This run uses the IHP SG13G2 PDK with a modified .lib file. The gates' delay, capacitance and power values were changed, so the results differ from those of the original IHP SG13G2. The other PDK files (.lef, .gds, wire RC) are unchanged.

File: src/rtl/fifo_stream_pkg.sv
// Shared types and sizes for the FIFO read-side stream adapter.
// Latency: n/a (declarations only).
// Backpressure: n/a.
// Optional build macro FIFO_RD_STREAM_STATS_EN sizes the beat counter with BEAT_CNT_W.
package fifo_stream_pkg;

   // Output buffer holds a head entry plus one skid entry
   localparam int SKID_DEPTH = 2;

   // Width of the optional accepted-beat counter
   localparam int BEAT_CNT_W = 16;

   // Encoding doubles as the number of valid entries (0/1/2)
   typedef enum logic [1:0] {
      OCC_EMPTY = 2'd0,
      OCC_ONE   = 2'd1,
      OCC_TWO   = 2'd2
   } occ_e;

endpackage

File: src/rtl/stream_skid2.sv
// Two-entry head/skid register pair feeding a valid/ready stream.
// Latency: 1 cycle from i_push to o_vld when empty.
// Backpressure: holds head stable while !i_pop; caller must never push into a full pair without popping.
//
// Ports:
//   clk, rst          clock, synchronous active-high reset
//   i_push/i_push_dat new entry arriving this cycle
//   i_pop             head consumed this cycle (only meaningful while o_vld=1)
//   o_vld/o_dat       registered head entry
//   o_occ             current occupancy (EMPTY/ONE/TWO)
module stream_skid2
   import fifo_stream_pkg::*;
#(
   parameter int DATA_WIDTH = 8
) (
   input  logic                  clk,
   input  logic                  rst,
   input  logic                  i_push,
   input  logic [DATA_WIDTH-1:0] i_push_dat,
   input  logic                  i_pop,
   output logic                  o_vld,
   output logic [DATA_WIDTH-1:0] o_dat,
   output occ_e                  o_occ
);

   occ_e                  r_occ;
   logic                  r_vld;
   logic [DATA_WIDTH-1:0] r_head;
   logic [DATA_WIDTH-1:0] r_skid;

   always_ff @(posedge clk) begin
      if (rst) begin
         r_occ  <= OCC_EMPTY;
         r_vld  <= 1'b0;
         r_head <= '0;
         r_skid <= '0;
      end else begin
         case (r_occ)
            OCC_EMPTY: begin
               if (i_push) begin
                  r_head <= i_push_dat;
                  r_vld  <= 1'b1;
                  r_occ  <= OCC_ONE;
               end
            end
            OCC_ONE: begin
               if (i_push && i_pop) begin
                  // Head leaves as the new beat arrives: bypass the skid
                  r_head <= i_push_dat;
               end else if (i_push) begin
                  r_skid <= i_push_dat;
                  r_occ  <= OCC_TWO;
               end else if (i_pop) begin
                  // Head value is left in place; o_vld masks it
                  r_vld  <= 1'b0;
                  r_occ  <= OCC_EMPTY;
               end
            end
            OCC_TWO: begin
               if (i_pop) begin
                  r_head <= r_skid;
                  if (i_push) begin
                     r_skid <= i_push_dat;
                  end else begin
                     r_occ  <= OCC_ONE;
                  end
               end
            end
            default: begin
               r_vld <= 1'b0;
               r_occ <= OCC_EMPTY;
            end
         endcase
      end
   end

   assign o_vld = r_vld;
   assign o_dat = r_head;
   assign o_occ = r_occ;

   // The upstream issue rule must never return a beat into a full, stalled pair
   a_no_overflow : assert property (@(posedge clk) disable iff (rst)
      !(i_push && !i_pop && (r_occ == OCC_TWO)));

endmodule

File: src/rtl/fifo_rd_stream.sv
// Read-side adapter: turns a 1-cycle-latency FIFO read port into a valid/ready stream.
// Latency: m_valid rises 2 cycles after fifo_empty falls; 1 beat/cycle sustained with m_ready high.
// Backpressure: reads are only issued when a buffer slot is guaranteed for the returning beat.
//
// Ports:
//   clk, rst                  clock, synchronous active-high reset
//   fifo_empty/fifo_rd_en     FIFO status and combinational read request
//   fifo_rdata                FIFO data, valid the cycle after fifo_rd_en
//   m_valid/m_ready/m_data    registered output stream
//   beat_cnt                  saturating accepted-beat counter, present only with FIFO_RD_STREAM_STATS_EN
module fifo_rd_stream
   import fifo_stream_pkg::*;
#(
   parameter int DATA_WIDTH = 8
) (
   input  logic                  clk,
   input  logic                  rst,
   input  logic                  fifo_empty,
   output logic                  fifo_rd_en,
   input  logic [DATA_WIDTH-1:0] fifo_rdata,
   output logic                  m_valid,
   input  logic                  m_ready,
   output logic [DATA_WIDTH-1:0] m_data
`ifdef FIFO_RD_STREAM_STATS_EN
   ,
   output logic [BEAT_CNT_W-1:0] beat_cnt
`endif
);

   logic       r_inflight;
   logic       w_pop;
   occ_e       w_occ;
   logic [1:0] w_occ_cnt;
   logic [2:0] w_commit;
   logic [2:0] w_limit;

   assign w_pop     = m_valid & m_ready;
   assign w_occ_cnt = w_occ;

   // Slots already committed (held + returning) must stay below capacity once this
   // cycle's pop is credited back; the pop credit is what allows 1 beat/cycle.
   assign w_commit   = {1'b0, w_occ_cnt} + {2'b00, r_inflight};
   assign w_limit    = 3'(SKID_DEPTH) + {2'b00, w_pop};
   assign fifo_rd_en = !fifo_empty && !rst && (w_commit < w_limit);

   always_ff @(posedge clk) begin
      if (rst) begin
         r_inflight <= 1'b0;
      end else begin
         r_inflight <= fifo_rd_en;
      end
   end

   stream_skid2 #(
      .DATA_WIDTH (DATA_WIDTH)
   ) u_skid (
      .clk        (clk),
      .rst        (rst),
      .i_push     (r_inflight),
      .i_push_dat (fifo_rdata),
      .i_pop      (w_pop),
      .o_vld      (m_valid),
      .o_dat      (m_data),
      .o_occ      (w_occ)
   );

`ifdef FIFO_RD_STREAM_STATS_EN
   logic [BEAT_CNT_W-1:0] r_beat_cnt;

   always_ff @(posedge clk) begin
      if (rst) begin
         r_beat_cnt <= '0;
      end else if (w_pop && (r_beat_cnt != '1)) begin
         r_beat_cnt <= r_beat_cnt + 1'b1;
      end
   end

   assign beat_cnt = r_beat_cnt;
`endif

endmodule

File: config.mk
export PLATFORM = ihp-sg13g2
export DESIGN_NAME = fifo_rd_stream
export DESIGN_NICKNAME = d
export VERILOG_FILES = /design/src/rtl/fifo_stream_pkg.sv /design/src/rtl/stream_skid2.sv /design/src/rtl/fifo_rd_stream.sv
export SDC_FILE = /design/constraint.sdc
export NUM_CORES = 1
export LEC_CHECK = 0
export ABC_AREA = 0
export BUFFER_PORTS_ARGS = -buffer_cell sg13g2_buf_2
export CORE_MARGIN = 20
export CORE_UTILIZATION = 49
export CTS_CLUSTER_DIAMETER = 150
export DETAILED_ROUTE_END_ITERATION = 16
export GPL_TIMING_DRIVEN = 0
export LIB_FILES = /design/modified/sg13g2_stdcell_typ_1p20V_25C.lib
export PLACE_DENSITY = 0.76
export SKIP_LAST_GASP = 1
export SLEW_MARGIN = 5
export SYNTH_ARGS = -nofsm -noshare
export SYNTH_HDL_FRONTEND = slang
export SYNTH_HIERARCHICAL = 1
export SYNTH_SLANG_ARGS = --single-unit
File: constraint.sdc
create_clock -name clk -period 0.8 [get_ports clk]
set_input_delay 0.12 -clock clk [delete_from_list [all_inputs] [get_ports clk]]
set_output_delay 0.12 -clock clk [all_outputs]
set_load 0.02 [all_outputs]
File: ihp-sg13g2_excerpts/config.mk
# Excerpt of ihp-sg13g2/config.mk
# A value set with ?= is a default, which the design's own settings replace.
export DONT_USE_CELLS += \
sg13g2_lgcp_1 \
sg13g2_sighold \
sg13g2_slgcp_1 \
sg13g2_dfrbp_2
export CORE_MARGIN ?= 17.5
export PLACE_DENSITY ?= 0.65
export MIN_ROUTING_LAYER    ?= Metal2
export MAX_ROUTING_LAYER    ?= Metal5
File: ihp-sg13g2_excerpts/tech.lef
# Excerpt of ihp-sg13g2/lef/sg13g2_tech.lef
LAYER Metal1
  TYPE ROUTING ;
  DIRECTION HORIZONTAL ;
  PITCH 0.42 ;
  WIDTH 0.16 ;
END Metal1
LAYER Metal2
  TYPE ROUTING ;
  DIRECTION VERTICAL ;
  PITCH 0.48 ;
  WIDTH 0.20 ;
END Metal2
LAYER Metal3
  TYPE ROUTING ;
  DIRECTION HORIZONTAL ;
  PITCH 0.42 ;
  WIDTH 0.20 ;
END Metal3
LAYER Metal4
  TYPE ROUTING ;
  DIRECTION VERTICAL ;
  PITCH 0.48 ;
  WIDTH 0.20 ;
END Metal4
LAYER Metal5
  TYPE ROUTING ;
  DIRECTION HORIZONTAL ;
  PITCH 0.42 ;
  WIDTH 0.20 ;
END Metal5
# Excerpt of ihp-sg13g2/lef/sg13g2_stdcell.lef
SITE CoreSite
  CLASS CORE ;
  SIZE 0.48 BY 3.78 ;
END CoreSite
File: ihp-sg13g2_excerpts/setRC.tcl
# Excerpt of ihp-sg13g2/setRC.tcl
# Resistance in kohm and capacitance in pF, per um of wire. Final timing uses extracted values instead.
set_layer_rc -layer Metal2 -resistance 2.53519E-03 -capacitance 1.69121E-04
set_layer_rc -layer Metal3 -resistance 1.54329E-03 -capacitance 1.82832E-04
set_layer_rc -layer Metal4 -resistance 6.31424E-04 -capacitance 1.66454E-04
set_layer_rc -layer Metal5 -resistance 6.84051E-04 -capacitance 8.57431E-05
set_wire_rc -signal -resistance 2.07259E-03 -capacitance 1.73072E-04
set_wire_rc -clock -resistance 2.48603E-03 -capacitance 1.44812E-04
File: ihp-sg13g2_excerpts/modified/cells.lib
/* modified .lib: these are not the original PDK's values */
/* Excerpt of the modified library that the flow read. Cells: for some kinds of gate, the type with
   the most total area after synthesis of run 1. It also covers part of the worst setup path after
   layout of run 1. Some of that path's arcs have their delay table, with only the index points near
   the path's slews and loads. Of an arc's conditions, only those that set its delay on the path are
   kept. Further tables are examples, with their first few index points only. Other cells,
   attributes and tables are omitted. */
/* /design/modified/sg13g2_stdcell_typ_1p20V_25C.lib (modified) */
library (sg13g2_stdcell_typ_1p20V_25C) {
  delay_model : table_lookup;
  capacitive_load_unit (1,pf);
  leakage_power_unit : "1pW";
  time_unit : "1ns";
  voltage_unit : "1V";
  nom_voltage : 1.2;
  power_lut_template (POWER_7x7ds1) {
    variable_1 : input_transition_time;
    variable_2 : total_output_net_capacitance;
  }
  lu_table_template (TIMING_DELAY_7x7ds1) {
    variable_1 : input_net_transition;
    variable_2 : total_output_net_capacitance;
  }
  power_lut_template (passive_POWER_7x1ds1) {
    variable_1 : input_transition_time;
  }
  cell (sg13g2_a22oi_1) {
    area : 10.8486;
    cell_leakage_power : 127.756;
    pin (Y) {
      direction : "output";
      function : "!((A1*A2)+(B1*B2))";
      max_capacitance : 0.3;
      timing () {
        related_pin : "A1";
        timing_sense : negative_unate;
        timing_type : combinational;
        cell_rise (TIMING_DELAY_7x7ds1) {
          index_1 ("0.0186, 0.0966, 0.174");
          index_2 ("0.001, 0.0234");
          values ( \
            "0.0632681, 0.217093", \
            "0.0959728, 0.256062", \
            "0.115421, 0.288497" \
          );
        }
      }
    }
    pin (A1) {
      direction : "input";
      capacitance : 0.00291739;
      rise_capacitance : 0.00289574;
      fall_capacitance : 0.00293905;
    }
    pin (A2) {
      direction : "input";
      capacitance : 0.00290995;
      rise_capacitance : 0.00295824;
      fall_capacitance : 0.00286167;
    }
    pin (B1) {
      direction : "input";
      capacitance : 0.0028556;
      rise_capacitance : 0.00298455;
      fall_capacitance : 0.00272666;
    }
    pin (B2) {
      direction : "input";
      capacitance : 0.00283447;
      rise_capacitance : 0.00289406;
      fall_capacitance : 0.00277488;
    }
  }
  cell (sg13g2_and2_1) {
    area : 9.072;
    pin (X) {
      direction : "output";
      function : "(A*B)";
      max_capacitance : 0.3;
      timing () {
        related_pin : "B";
        timing_sense : positive_unate;
        timing_type : combinational;
        cell_rise (TIMING_DELAY_7x7ds1) {
          index_1 ("0.0186, 0.0966");
          index_2 ("0.001, 0.0234");
          values ( \
            "0.0814941, 0.160663", \
            "0.117049, 0.197126" \
          );
        }
      }
    }
    pin (A) {
      direction : "input";
      capacitance : 0.00251713;
      rise_capacitance : 0.00251893;
      fall_capacitance : 0.00251533;
    }
    pin (B) {
      direction : "input";
      capacitance : 0.00251076;
      rise_capacitance : 0.0025636;
      fall_capacitance : 0.00245791;
    }
  }
  cell (sg13g2_and2_2) {
    area : 10.8864;
    cell_leakage_power : 222.939;
    pin (X) {
      direction : "output";
      function : "(A*B)";
      max_capacitance : 0.6;
    }
    pin (A) {
      direction : "input";
      capacitance : 0.00251325;
      rise_capacitance : 0.00251721;
      fall_capacitance : 0.00250928;
    }
    pin (B) {
      direction : "input";
      capacitance : 0.00252769;
      rise_capacitance : 0.0025853;
      fall_capacitance : 0.00247008;
    }
  }
  cell (sg13g2_buf_8) {
    area : 23.5872;
    cell_leakage_power : 1184.5;
    pin (X) {
      direction : "output";
      function : "A";
      max_capacitance : 2.4;
      timing () {
        related_pin : "A";
        timing_sense : positive_unate;
        timing_type : combinational;
        cell_rise (TIMING_DELAY_7x7ds1) {
          index_1 ("0.0186, 0.0966");
          index_2 ("0.001, 0.1872");
          values ( \
            "0.0357571, 0.082375", \
            "0.0599542, 0.107325" \
          );
        }
      }
    }
    pin (A) {
      direction : "input";
      capacitance : 0.00899407;
      rise_capacitance : 0.00914429;
      fall_capacitance : 0.00884386;
    }
  }
  cell (sg13g2_dfrbpq_1) {
    area : 48.9888;
    cell_leakage_power : 536.042;
    pin (Q) {
      direction : "output";
      function : "IQ";
      max_capacitance : 0.3;
    }
    pin (CLK) {
      direction : "input";
      capacitance : 0.00227114;
      rise_capacitance : 0.00243487;
      fall_capacitance : 0.00208012;
      internal_power () {
        rise_power (passive_POWER_7x1ds1) {
          index_1 ("0.0186, 0.0966, 0.174");
          values ( \
            "0.0119305, 0.0115133, 0.0115419" \
          );
        }
      }
    }
    pin (D) {
      direction : "input";
      capacitance : 0.00116409;
      rise_capacitance : 0.00115581;
      fall_capacitance : 0.00117237;
    }
    pin (RESET_B) {
      direction : "input";
      capacitance : 0.00417106;
      rise_capacitance : 0.0041792;
      fall_capacitance : 0.00416427;
    }
    ff (IQ,IQN) {
      clear : "RESET_B'";
      clocked_on : "CLK";
      next_state : "D";
    }
  }
  cell (sg13g2_dfrbpq_2) {
    area : 50.8032;
    pin (Q) {
      direction : "output";
      function : "IQ";
      max_capacitance : 0.6;
      timing () {
        related_pin : "CLK";
        timing_sense : non_unate;
        timing_type : rising_edge;
        cell_rise (TIMING_DELAY_7x7ds1) {
          index_1 ("0.0186, 0.0966");
          index_2 ("0.001, 0.0468");
          values ( \
            "0.117235, 0.167471", \
            "0.14352, 0.193749" \
          );
        }
      }
    }
    pin (CLK) {
      direction : "input";
      capacitance : 0.00227883;
      rise_capacitance : 0.00244284;
      fall_capacitance : 0.00208748;
    }
    pin (D) {
      direction : "input";
      capacitance : 0.00116709;
      rise_capacitance : 0.00115893;
      fall_capacitance : 0.00117526;
    }
    pin (RESET_B) {
      direction : "input";
      capacitance : 0.00420719;
      rise_capacitance : 0.00421569;
      fall_capacitance : 0.00420011;
    }
    ff (IQ,IQN) {
      clear : "RESET_B'";
      clocked_on : "CLK";
      next_state : "D";
    }
  }
  cell (sg13g2_inv_1) {
    area : 5.4432;
    cell_leakage_power : 66.7834;
    pin (Y) {
      direction : "output";
      function : "!(A)";
      max_capacitance : 0.3;
      timing () {
        related_pin : "A";
        timing_sense : negative_unate;
        timing_type : combinational;
        cell_rise (TIMING_DELAY_7x7ds1) {
          index_1 ("0.0186, 0.0966, 0.174");
          index_2 ("0.001, 0.0234");
          values ( \
            "0.0191252, 0.0789541", \
            "0.0370451, 0.118462", \
            "0.0459971, 0.149758" \
          );
        }
      }
    }
    pin (A) {
      direction : "input";
      capacitance : 0.00260938;
      rise_capacitance : 0.00265647;
      fall_capacitance : 0.0025623;
    }
  }
  cell (sg13g2_mux2_1) {
    area : 18.144;
    cell_leakage_power : 224.168;
    pin (X) {
      direction : "output";
      function : "(!S*A0)+(S*A1)";
      max_capacitance : 0.3;
      timing () {
        related_pin : "S";
        timing_sense : negative_unate;
        timing_type : combinational;
        when : "(A0 * !A1)";
        cell_fall (TIMING_DELAY_7x7ds1) {
          index_1 ("0.0186, 0.0966");
          index_2 ("0.001, 0.0234");
          values ( \
            "0.142765, 0.210825", \
            "0.177152, 0.245137" \
          );
        }
      }
      internal_power () {
        related_pin : "S";
        rise_power (POWER_7x7ds1) {
          index_1 ("0.0186, 0.0966, 0.174");
          index_2 ("0.001, 0.0234, 0.039");
          values ( \
            "0.00825986, 0.00860621, 0.00863123", \
            "0.00817674, 0.00850552, 0.00855867", \
            "0.00814835, 0.0084127, 0.00846876" \
          );
        }
      }
    }
    pin (A0) {
      direction : "input";
      capacitance : 0.00211322;
      rise_capacitance : 0.00214549;
      fall_capacitance : 0.00208094;
    }
    pin (A1) {
      direction : "input";
      capacitance : 0.0021923;
      rise_capacitance : 0.00222444;
      fall_capacitance : 0.00216016;
    }
    pin (S) {
      direction : "input";
      capacitance : 0.00383824;
      rise_capacitance : 0.00387341;
      fall_capacitance : 0.00380306;
    }
  }
  cell (sg13g2_nand2b_1) {
    area : 9.072;
    cell_leakage_power : 185.21;
    pin (Y) {
      direction : "output";
      function : "!(!A_N*B)";
      max_capacitance : 0.3;
    }
    pin (A_N) {
      direction : "input";
      capacitance : 0.00239913;
      rise_capacitance : 0.00243115;
      fall_capacitance : 0.00236712;
    }
    pin (B) {
      direction : "input";
      capacitance : 0.00323715;
      rise_capacitance : 0.00336377;
      fall_capacitance : 0.00311053;
    }
  }
  cell (sg13g2_nand3b_1) {
    area : 12.7008;
    pin (Y) {
      direction : "output";
      function : "!(!A_N*B*C)";
      max_capacitance : 0.3;
      timing () {
        related_pin : "B";
        timing_sense : negative_unate;
        timing_type : combinational;
        cell_fall (TIMING_DELAY_7x7ds1) {
          index_1 ("0.0186, 0.0966");
          index_2 ("0.001, 0.0234");
          values ( \
            "0.0489214, 0.167405", \
            "0.0704943, 0.196567" \
          );
        }
      }
    }
    pin (A_N) {
      direction : "input";
      capacitance : 0.00237814;
      rise_capacitance : 0.0024102;
      fall_capacitance : 0.00234607;
    }
    pin (B) {
      direction : "input";
      capacitance : 0.00318121;
      rise_capacitance : 0.00329431;
      fall_capacitance : 0.0030681;
    }
    pin (C) {
      direction : "input";
      capacitance : 0.00319913;
      rise_capacitance : 0.00332893;
      fall_capacitance : 0.00306933;
    }
  }
  cell (sg13g2_nor2b_1) {
    area : 9.072;
    cell_leakage_power : 141.981;
    pin (Y) {
      direction : "output";
      function : "!(A+!B_N)";
      max_capacitance : 0.3;
      timing () {
        related_pin : "A";
        timing_sense : negative_unate;
        timing_type : combinational;
        cell_rise (TIMING_DELAY_7x7ds1) {
          index_1 ("0.0186, 0.0966, 0.174");
          index_2 ("0.001, 0.0234");
          values ( \
            "0.0409735, 0.194982", \
            "0.0675748, 0.235898", \
            "0.0819149, 0.27469" \
          );
        }
      }
      internal_power () {
        related_pin : "B_N";
        rise_power (POWER_7x7ds1) {
          index_1 ("0.0186, 0.0966, 0.174");
          index_2 ("0.001, 0.0234, 0.039");
          values ( \
            "0.00331804, 0.00344523, 0.00343615", \
            "0.00324227, 0.00340508, 0.00347632", \
            "0.00321691, 0.00336645, 0.00337164" \
          );
        }
      }
    }
    pin (A) {
      direction : "input";
      capacitance : 0.00236802;
      rise_capacitance : 0.00242788;
      fall_capacitance : 0.00230816;
    }
    pin (B_N) {
      direction : "input";
      capacitance : 0.0018354;
      rise_capacitance : 0.00185987;
      fall_capacitance : 0.00181095;
    }
  }
  cell (sg13g2_o21ai_1) {
    area : 9.072;
    cell_leakage_power : 108.91;
    pin (Y) {
      direction : "output";
      function : "!((A1+A2)*B1)";
      max_capacitance : 0.3;
      timing () {
        related_pin : "B1";
        timing_sense : negative_unate;
        timing_type : combinational;
        when : "(!A1 * A2)";
        cell_rise (TIMING_DELAY_7x7ds1) {
          index_1 ("0.0186, 0.0966");
          index_2 ("0.001, 0.0234, 0.039");
          values ( \
            "0.0193964, 0.0768586, 0.115552", \
            "0.0369941, 0.108969, 0.148504" \
          );
        }
      }
    }
    pin (A1) {
      direction : "input";
      capacitance : 0.00273096;
      rise_capacitance : 0.00280599;
      fall_capacitance : 0.00265593;
    }
    pin (A2) {
      direction : "input";
      capacitance : 0.00270589;
      rise_capacitance : 0.00285731;
      fall_capacitance : 0.00255446;
    }
    pin (B1) {
      direction : "input";
      capacitance : 0.0025998;
      rise_capacitance : 0.00267269;
      fall_capacitance : 0.00252691;
    }
  }
  cell (sg13g2_or2_1) {
    area : 9.072;
    cell_leakage_power : 109.15;
    pin (X) {
      direction : "output";
      function : "(A+B)";
      max_capacitance : 0.3;
      timing () {
        related_pin : "A";
        timing_sense : positive_unate;
        timing_type : combinational;
        cell_rise (TIMING_DELAY_7x7ds1) {
          index_1 ("0.0186, 0.0966, 0.174");
          index_2 ("0.001, 0.0234");
          values ( \
            "0.0383294, 0.0831919", \
            "0.0636007, 0.108819", \
            "0.079898, 0.125708" \
          );
        }
      }
    }
    pin (A) {
      direction : "input";
      capacitance : 0.00261688;
      rise_capacitance : 0.00260686;
      fall_capacitance : 0.00262688;
    }
    pin (B) {
      direction : "input";
      capacitance : 0.00243495;
      rise_capacitance : 0.0024899;
      fall_capacitance : 0.00237999;
    }
  }
  cell (sg13g2_tiehi) {
    area : 7.2576;
    cell_leakage_power : 48.7755;
    pin (L_HI) {
      direction : "output";
      function : "1";
    }
  }
}
# results with the modified .lib
-- Cells and area after synthesis of run 1, for the excerpt's cell types
- instances and area (cell type ; count ; area of all instances (sq um)):
    dfrbpq_1 ; 20 ; 979.8
    mux2_1 ; 16 ; 290.3
    nor2b_1 ; 19 ; 172.4
    o21ai_1 ; 6 ; 54.4
    a22oi_1 ; 4 ; 43.4
    inv_1 ; 5 ; 27.2
    nand2b_1 ; 3 ; 27.2
    buf_8 ; 1 ; 23.6
    tiehi ; 2 ; 14.5
    nand3b_1 ; 1 ; 12.7
    and2_2 ; 1 ; 10.9
    and2_1 ; 1 ; 9.1
    or2_1 ; 1 ; 9.1
    other types (8) ; 38 ; 308.4
    all cells ; 118 ; 1983.0

-- Cell delays on the worst setup path of the routed design of run 1
Loads are pin plus wire capacitance. Wire resistance can move a delay away from a plain table lookup.
- path type: flip-flop to flip-flop
- launch clock arrival: 0.1056 ns
- arcs (cell type ; timing arc ; edge in and out ; wire delay to the input (ns) ; input transition (ns) ; output load (pF) ; cell delay (ns)):
    dfrbpq_2 ; CLK->Q ; rise->rise ; 0.0000 ; 0.0296 ; 0.0116 ; 0.1325
    and2_2 ; A->X ; rise->rise ; 0.0002 ; 0.0262 ; 0.0160 ; 0.1277
    nand3b_1 ; B->Y ; rise->fall ; 0.0002 ; 0.0563 ; 0.0098 ; 0.1072
    o21ai_1 ; B1->Y ; fall->rise ; 0.0000 ; 0.0919 ; 0.0060 ; 0.0519
    and2_1 ; B->X ; rise->rise ; 0.0001 ; 0.0707 ; 0.0111 ; 0.1412
    buf_8 ; A->X ; rise->rise ; 0.0001 ; 0.0663 ; 0.0443 ; 0.0611
    mux2_1 ; S->X ; rise->fall ; 0.0013 ; 0.0231 ; 0.0039 ; 0.1535
- arrival time: 0.8828 ns
- required time: 0.8339 ns
- slack: -0.0489 ns

# results with the modified .lib
==> results of run 1 <==
==> worst max-delay path, delay by kind of cell, from the launching register on <==
family          cells  cell delay, ps
compound gates      1              50
flops               1             130
simple gates        3             380
buf+inv             1              60
mux                 1             150
==> timing repair <==
action | CTS | global route
setup buffers | 6 | 7
resized for setup | 0 | 17
endpoints found under the setup margin | 11 | 17
pin swaps | 3 | 11
==> report_power, final <==
group          total [mW]  switching (mW)  internal, mW
Combinational       0.273           0.143         0.130
Clock               0.362           0.201         0.160
Sequential           1.56          0.0240          1.54
==> placed cells by master, fill, tap and decap left out, drive strengths merged <==
cell and instances:
a21oi 3, a22oi 4, and2 2, buf 51, dfrbpq 20, inv 5, mux2 16, nand2 1
nand2b 4, nand3 1, nand3b 1, nor2 19, nor2b 19, nor3 8, o21ai 6, or2 1
tiehi 20
==> layout make-up <==
cell class / count / area share [%]
plain buffers: 6 / 2.55
repair buffers: 37 / 12.2
clock buffers: 8 / 2.62
flip-flops and latches: 20 / 38.4
multi-input cells: 85 / 37.6
tie cells: 20 / 5.66
inverters: 5 / 1.06
==> per-layer routing <==
layer	global-route usage (%)	wire length, microns
Metal2	13.3	2050
Metal3	7.40	1560
Metal4	0	85
Metal5	0	0
==> flip-flops by register name, indices dropped and copies added (netlist names) <==
register / flops
u_skid/o_dat: 8
u_skid/r_skid: 8
u_skid/o_occ: 2
r_inflight: 1
u_skid/o_vld: 1
==> kinds of logic after synthesis <==
family / count (synthesis)
AO/OA/AOI/OAI: 13
buffers and inverters: 11
flip-flops: 20
multiplexers: 16
other: 2
AND/OR/NAND/NOR: 56
==> worst max path at each step <==
| stage | start | slack (ps) | endpoint | cells after the start |
|---|---|---|---|---|
| CTS | u_skid/o_vld$_SDFFE_PP0P_ | -20 | u_skid/r_skid[1]$_SDFFE_PP0P_ | 6 |
| finish | u_skid/o_vld$_SDFFE_PP0P_ | -50 | u_skid/r_skid[3]$_SDFFE_PP0P_ | 6 |
| global placement | m_ready | -80 | u_skid/r_skid[2]$_SDFFE_PP0P_ | 7 |
| floorplan | u_skid/o_vld$_SDFFE_PP0P_ | -40 | u_skid/r_skid[0]$_SDFFE_PP0P_ | 6 |
| global route | u_skid/o_vld$_SDFFE_PP0P_ | -100 | u_skid/r_skid[7]$_SDFFE_PP0P_ | 6 |
| detailed placement | m_ready | -100 | u_skid/r_skid[3]$_SDFFE_PP0P_ | 7 |
==> through the flow <==
stage          util, %  cell area [sq um]  TNS [ps]  hold slack [ps]  std cells
4_1_cts           63.7               2440      -131              134        174
3_5_place_dp      60.7               2330      -815              247        160
5_1_grt           66.9               2560     -1230              131        181
2_1_floorplan        -               2120      -300              212        136
3_3_place_gp      60.2               2310      -645              236        157
6_report          66.9               2560      -428              139        181
==> flow_metrics.tcl, run 1 <==
set metrics [dict create \
    worst_hold_path.endpoint "r_inflight$_SDFF_PP0_" \
    cp_cell_sequence "and2_2 -> nand3b_1 -> o21ai_1 -> and2_1 -> buf_8 -> mux2_1" \
    track_usage_pct 4.98 \
    synth_commonest_cells "dfrbpq_1 (20), nor2_1 (19), nor2b_1 (19)" \
    drv_cap 0 \
    relSlewSlack_pct 95.6 \
    pre_cts_ws_ps -98.5 \
    peakVddDrop_mv 4.71 \
    drt_pass1_iterations 4 \
    hold_depth 3 \
    grt_setup_unrepaired "true" \
    fill_cells 199 \
    grt.overflow.total 0 \
    syn_area_per_cell_sq_um 16.8 \
    clk_path_buf_depth 2 \
    p_per_area_nw_per_um2 857 \
    drc 0 \
    worstMarginPinSlew_ps 111 \
    synth-compound-area-share_pct 6.31 \
    tritoncts "built" \
    die_y_microns 104 \
    skew_ps 8.23 \
    grt_antenna_before_repair 0 \
    synthTopCellsByArea "dfrbpq_1 (49%), mux2_1 (15%), nor2b_1 (8.7%)" \
    grt_pass1_wl_microns 5880 \
    worstHoldStart "fifo_empty" \
    worstSetupEndpointType "flip-flop" \
    synth_comb_area_leader "simple AND/OR/NAND/NOR gates" \
    max_freq_mhz 1180 \
    required_ps 830 \
    cts-buffers-inserted 5 \
    synth_area_sq_um 1980 \
    synth_flop_cell "dfrbpq_1" \
    htreeDepth 2 \
    hpwl_microns 2720 \
    reg2reg_depth 6 \
    synth_cell_types 21 \
    crit_type "reg2reg" \
    syn_inst 118 \
    drv_fanout 0 \
    synth-simple-area-share_pct 24.3 \
    critical_path.max_stage_delay_ps 150 \
    grt_pass1_vias 977 \
    portBuffers 21 \
    diodes 0 \
    ant_nets 0 \
    slew_violations 0 \
    r2r-start "u_skid/o_vld$_SDFFE_PP0P_" \
    nets 192 \
    yosysTopAreaCellShare_pct 49.4 \
    multi_input_area_sq_um 963 \
    drive_gt1_share_pct 27.6 \
    clock_latency_ps 110 \
    cp-start-kind "flip-flop" \
    violations "negative setup slack" \
    hold_viol_final 0 \
    tapCellCount 0 \
    synthMuxAreaShare_pct 14.6 \
    path_clk_slew_ps 40 \
    worstPathMaxFanout 8 \
    fin_ws_ps -48.9 \
    io_pins 22 \
    setup_viol 12 \
    die-area_sq_um 10700 \
    core-area_sq_um 3830 \
    routedWlPerCell_microns 20.4 \
    finalCritPeriodShare_pct 106 \
    num_vias 939 \
    root_buffer "buf_2" \
    rrSetupSlack_ps -50 \
    min_period_ps 849 \
    synthToLayoutAreaGrowth_pct 29.3 \
    crit_slowest_cell "mux2_1" \
    totalWireLength_microns 3690 \
    cts_hold_buf 0 \
    row_count 16 \
    leakagePower_nw 89.1 \
    place.gp.congestion 0.493 \
    start_util_pct 51.8 \
    synth_xor_area_share_pct 0 \
    register_area_sq_um 983 \
    yosys_warnings 4 \
    drtIter0Drc 21 \
    synth.most_common_cell "dfrbpq_1" \
    synth-seq-area-share_pct 49.4 \
    fin_total_pwr_mw 2.20 \
    clkSinkCount 20 \
    grt_max_degree 9 \
    yosys.area.top_type "dfrbpq_1" \
    hp-class "in2reg" \
    vias_per_cell 5.19 \
    status "finished with violations" \
    synth_seq_cells 20 \
    r2r-end "u_skid/r_skid[3]$_SDFFE_PP0P_" \
    die_w_microns 104 \
    crit_arrival_ps 880 \
]
No activity file was read; power rests on OpenSTA's default activity.
==> run 2, diff against run 1 <==
--- a/config.mk
+++ b/config.mk
@@ -7,13 +7,16 @@
 export LEC_CHECK = 0
 export ABC_AREA = 0
 export BUFFER_PORTS_ARGS = -buffer_cell sg13g2_buf_2
+export CELL_PAD_IN_SITES_DETAIL_PLACEMENT = 0
+export CELL_PAD_IN_SITES_GLOBAL_PLACEMENT = 2
+export CORE_ASPECT_RATIO = 0.8
 export CORE_MARGIN = 20
-export CORE_UTILIZATION = 49
+export CORE_UTILIZATION = 33
 export CTS_CLUSTER_DIAMETER = 150
 export DETAILED_ROUTE_END_ITERATION = 16
 export GPL_TIMING_DRIVEN = 0
 export LIB_FILES = /design/modified/sg13g2_stdcell_typ_1p20V_25C.lib
-export PLACE_DENSITY = 0.76
+export PLACE_DENSITY_LB_ADDON = 0.1
 export SKIP_LAST_GASP = 1
 export SLEW_MARGIN = 5
 export SYNTH_ARGS = -nofsm -noshare
# results with the modified .lib
==> flow_metrics.tcl, run 2 (synthesis gave the netlist of run 1 again) <==
set metrics [dict create \
    r2r-end "u_skid/r_skid[2]$_SDFFE_PP0P_" \
    grt_pass1_vias 1003 \
    worstHoldStart "fifo_empty" \
    clk_path_buf_depth 2 \
    final_cells 179 \
    clock_latency_ps 110 \
    post_dp_cell_area_sq_um 2330 \
    core-area_sq_um 5550 \
    track_usage_pct 3.92 \
    drt_pass1_iterations 4 \
    num_vias 893 \
    grt_setup_unrepaired "true" \
    pre_cts_ws_ps -93.1 \
    finalCritPeriodShare_pct 103 \
    crit_type "reg2reg" \
    cts_hold_buf 0 \
    pwr-share-clk_pct 20.1 \
    drtIter0Drc 26 \
    drv_cap 0 \
    grt_antenna_before_repair 0 \
    portBuffers 21 \
    crit_path_end "u_skid/r_skid[2]$_SDFFE_PP0P_" \
    critPathBufInv 1 \
    slew_violations 0 \
    die_w_microns 127 \
    critical_path.max_stage_delay_ps 160 \
    path_clk_slew_ps 30 \
    place_inst 160 \
    p_sw_uw 364 \
    die-area_sq_um 13800 \
    required_ps 830 \
    finalSetupTns_ps -148 \
    root_buffer "buf_4" \
    drive_gt1_share_pct 25.7 \
    layout_commonest_cell "buf_2" \
    clkSinkCount 20 \
    cpLargestDelayFamily "simple AND/OR/NAND/NOR gates" \
    hp-class "in2reg" \
    die_y_microns 109 \
    status "finished with violations" \
    reg2reg_depth 6 \
    totalWireLength_microns 3680 \
    row_count 17 \
    crit_slowest_cell "mux2_1" \
    synthToLayoutAreaGrowth_pct 29.5 \
    violations "negative setup slack" \
    finish.utilization_pct 46.2 \
    grt_pass1_wl_microns 6030 \
    skew_ps 3.94 \
    layout_common_cells "buf_2 (25), tiehi (20), dfrbpq_1 (19), buf_1 (18), nor2b_1 (17)" \
    place.gp.congestion 0.483 \
    max_freq_mhz 1210 \
    relSlewSlack_pct 94.9 \
    grt.overflow.total 0 \
    nets 190 \
    path_depth 6 \
    worstPathMaxFanout 8 \
    diodes 0 \
    fin_ws_ps -27.3 \
    grt_max_degree 9 \
    tritoncts "built" \
    drc 0 \
    crit_start "u_skid/o_vld$_SDFFE_PP0P_" \
    peakVddDrop_mv 6.57 \
    cp-start-kind "flip-flop" \
    p_int_mw 1.93 \
    min_period_ps 827 \
    drv_fanout 0 \
    start_util_pct 35.7 \
    cts-buffers-inserted 5 \
    hpwl_microns 2750 \
    worstSetupEndpointType "flip-flop" \
    cp_cell_sequence "and2_2 -> nand2b_2 -> o21ai_1 -> and2_1 -> buf_8 -> mux2_1" \
    switching_share_pct 15.9 \
    ant_nets 0 \
    crit_arrival_ps 860 \
    vias_per_cell 4.99 \
    p_per_area_nw_per_um2 893 \
    htreeDepth 2 \
    worstMarginPinSlew_ps 127 \
    fill_cells 358 \
    io_pins 22 \
    rrSetupSlack_ps -30 \
    leakagePower_nw 176 \
    fin_hold_ws_ps 139 \
    r2r-start "u_skid/o_vld$_SDFFE_PP0P_" \
    stdcell_area_sq_um 2570 \
    p_seq_share_pct 68.3 \
    p_comb_share_pct 11.6 \
    setup_viol 10 \
    hold_viol_final 0 \
    routedWlPerCell_microns 20.6 \
    fin_total_pwr_mw 2.29 \
    tapCellCount 0 \
]
==> run 2: worst reg2reg max path: stages, from the launching register on <==
cell      delay [ps]
dfrbpq_2         120
and2_2           110
nand2b_2         100
o21ai_1           60
and2_1           130
buf_8             60
mux2_1           160
==> run 2: per-layer routing <==
metal,up-vias,routed length [microns],GRT usage (%)
Metal2,382,1800,8.46
Metal5,-,0,0
Metal1,506,-,-
Metal4,0,10,0
Metal3,5,1880,7.31
==> run 2: final cells by class <==
type / instances / area, sq um / area share [%]
buffer: 6 / 65.3 / 2.54
multi-input combinational: 85 / 960 / 37.4
timing repair buffer: 35 / 294 / 11.4
tie: 20 / 145 / 5.65
inverter: 5 / 27.2 / 1.06
clock buffer: 8 / 94.3 / 3.67
sequential: 20 / 982 / 38.2
==> run 2: how the worst min path moves through the flow <==
stage / to / slack (ps) / cells after the start
2_1_floorplan: r_inflight$_SDFF_PP0_ / 210 / 2
3_3_place_gp: u_skid/o_vld$_SDFFE_PP0P_ / 240 / 2
3_5_place_dp: u_skid/o_vld$_SDFFE_PP0P_ / 250 / 2
4_1_cts: r_inflight$_SDFF_PP0_ / 130 / 3
5_1_grt: r_inflight$_SDFF_PP0_ / 140 / 3
6_report: r_inflight$_SDFF_PP0_ / 140 / 3
==> run 2: repair_timing <==
action,CTS,global route
setup buffers,5,6
resized for setup,1,13
gates cloned,0,0
endpoints found under the setup margin,17,17
pin swaps,2,8
hold endpoints to repair,0,0
==> run 2: power groups by stage <==
stage	Sequential, mW	Combinational [mW]	Clock [mW]
4_1_cts	1.57	0.246	0.484
5_1_grt	1.57	0.297	0.534
2_1_floorplan	1.59	0.128	0
6_report	1.57	0.267	0.460
3_3_place_gp	1.58	0.228	0
3_5_place_dp	1.58	0.235	0
==> run 3, diff against run 2 <==
--- a/config.mk
+++ b/config.mk
@@ -23,3 +23,4 @@
 export SYNTH_HDL_FRONTEND = slang
 export SYNTH_HIERARCHICAL = 1
 export SYNTH_SLANG_ARGS = --single-unit
+export TNS_END_PERCENT = 10
# results with the modified .lib
==> flow_metrics.tcl, run 3 (synthesis gave the netlist of run 1 again) <==
set metrics [dict create \
    status "finished with violations" \
    violations "negative setup slack" \
    metal2Wirelength_microns 1730 \
    drc 0 \
    leakagePower_nw 180 \
    skew_ps 3.81 \
    hpwl_microns 2750 \
    core-area_sq_um 5550 \
    layout_common_cells "buf_2 (24), tiehi (20), nor2_1 (19), dfrbpq_1 (19), nor2b_1 (18)" \
    cpLargestDelayFamily "simple AND/OR/NAND/NOR gates" \
    clk_path_buf_depth 2 \
    grt_pass1_wl_microns 6040 \
    register_area_sq_um 982 \
    fin_total_pwr_mw 2.27 \
    finish.utilization_pct 44.4 \
    grt.overflow.total 0 \
    metal4_usage_pct 0 \
    layout_commonest_cell "buf_2" \
    row_count 17 \
    place.gp.congestion 0.483 \
    hp-class "in2reg" \
    max_freq_mhz 1210 \
    route.metal3.wl_microns 1880 \
    finalCritPeriodShare_pct 103 \
    drv_fanout 0 \
    min_period_ps 827 \
    die_y_microns 109 \
    place_inst 160 \
    cp-start-kind "flip-flop" \
    slew_violations 0 \
    start_util_pct 35.7 \
    fin_hold_ws_ps 140 \
    crit_arrival_ps 850 \
    grt_busiest_layer "Metal2" \
    tapCellCount 0 \
    drive_gt1_share_pct 19.7 \
    track_usage_pct 3.93 \
    totalWireLength_microns 3610 \
    p_per_area_nw_per_um2 921 \
    grt_antenna_before_repair 0 \
    routedWlPerCell_microns 20.9 \
    dr_wl_metal4_microns 2 \
    drv_cap 0 \
    peakVddDrop_mv 6.81 \
    fill_cells 359 \
    post_dp_cell_area_sq_um 2330 \
    nets 184 \
    vias_per_cell 5.02 \
    globalRoutemetal3Util_pct 7.31 \
    num_vias 868 \
    setup_viol 11 \
    critPathBufInv 1 \
    ant_nets 0 \
    clkSinkCount 20 \
    critical_path.max_stage_delay_ps 160 \
    diodes 0 \
    crit_type "reg2reg" \
    crit_slowest_cell "mux2_1" \
    portBuffers 21 \
    die_w_microns 127 \
    worstSetupEndpointType "flip-flop" \
    tritoncts "built" \
    cp_cell_sequence "and2_2 -> nand2b_2 -> o21ai_1 -> and2_1 -> buf_8 -> mux2_1" \
    grtUsagemetal2_pct 8.50 \
    cts-buffers-inserted 5 \
    cts_hold_buf 0 \
    worstPathMaxFanout 8 \
    root_buffer "buf_4" \
    io_pins 22 \
    grt_max_degree 9 \
    drtIter0Drc 30 \
    drt_pass1_iterations 3 \
    required_ps 830 \
    clock_latency_ps 110 \
    grt_pass1_vias 1003 \
    worstMarginPinSlew_ps 130 \
    final_cells 173 \
    htreeDepth 2 \
    fin_ws_ps -26.6 \
    grt_setup_unrepaired "true" \
    synthToLayoutAreaGrowth_pct 24.2 \
    stdcell_area_sq_um 2460 \
    die-area_sq_um 13800 \
    relSlewSlack_pct 94.8 \
    hold_viol_final 0 \
    path_clk_slew_ps 30 \
    multi_input_area_sq_um 902 \
]
==> run 3: per-stage QoR <==
stage | worst slack (ps) | setup TNS [ps]
finish | -26.6 | -132
global route | -101 | -1260
CTS | -29.9 | -228
detailed placement | -93.1 | -873
global placement | -89.4 | -785
floorplan | -37.4 | -300
==> run 3: path summary, 6_finish.rpt <==
check             slack (ps)                          from  depth (start not counted)                       endpoint
hold / removal           140                    fifo_empty                          3          r_inflight$_SDFF_PP0_
hold reg to reg          260  u_skid/o_dat[3]$_SDFFE_PP0P_                          2   u_skid/o_dat[3]$_SDFFE_PP0P_
setup reg to reg         -30     u_skid/o_vld$_SDFFE_PP0P_                          6  u_skid/r_skid[2]$_SDFFE_PP0P_
setup / recovery         -30     u_skid/o_vld$_SDFFE_PP0P_                          6  u_skid/r_skid[2]$_SDFFE_PP0P_
==> run 3: worst min-delay path, cell delays in order <==
cell and delay (ps):
buf_2 30, or2_1 50, a21oi_1 30
==> run 3: cell type report <==
class / instances / share of cell area, %
multi-input cells: 85 / 36.6
flip-flops and latches: 20 / 39.8
clock buffers: 8 / 3.83
tie cells: 20 / 5.89
repair buffers: 29 / 10.1
plain buffers: 6 / 2.65
inverters: 5 / 1.10
==> run 3: layer usage <==
| layer | vias to the layer above | part of all wire [%] |
|---|---|---|
| Metal4 | 0 | 0.055 |
| Metal5 | - | 0 |
| Metal1 | 494 | - |
| Metal2 | 372 | 48 |
| Metal3 | 2 | 52 |
==> run 3: power breakdown <==
group / total (mW) / internal (mW) / switching [mW]
registers: 1.57 / 1.54 / 0.0230
logic: 0.244 / 0.115 / 0.129
clock network: 0.460 / 0.261 / 0.198
==> run 3: repair_timing <==
action / 4_1_cts / 5_1_grt
gates cloned: 0 / 0
setup buffers: 5 / 0
pin swaps: 1 / 1
hold endpoints to repair: 0 / 0
gates resized for setup: 0 / 2
endpoints found under the setup margin: 17 / 17
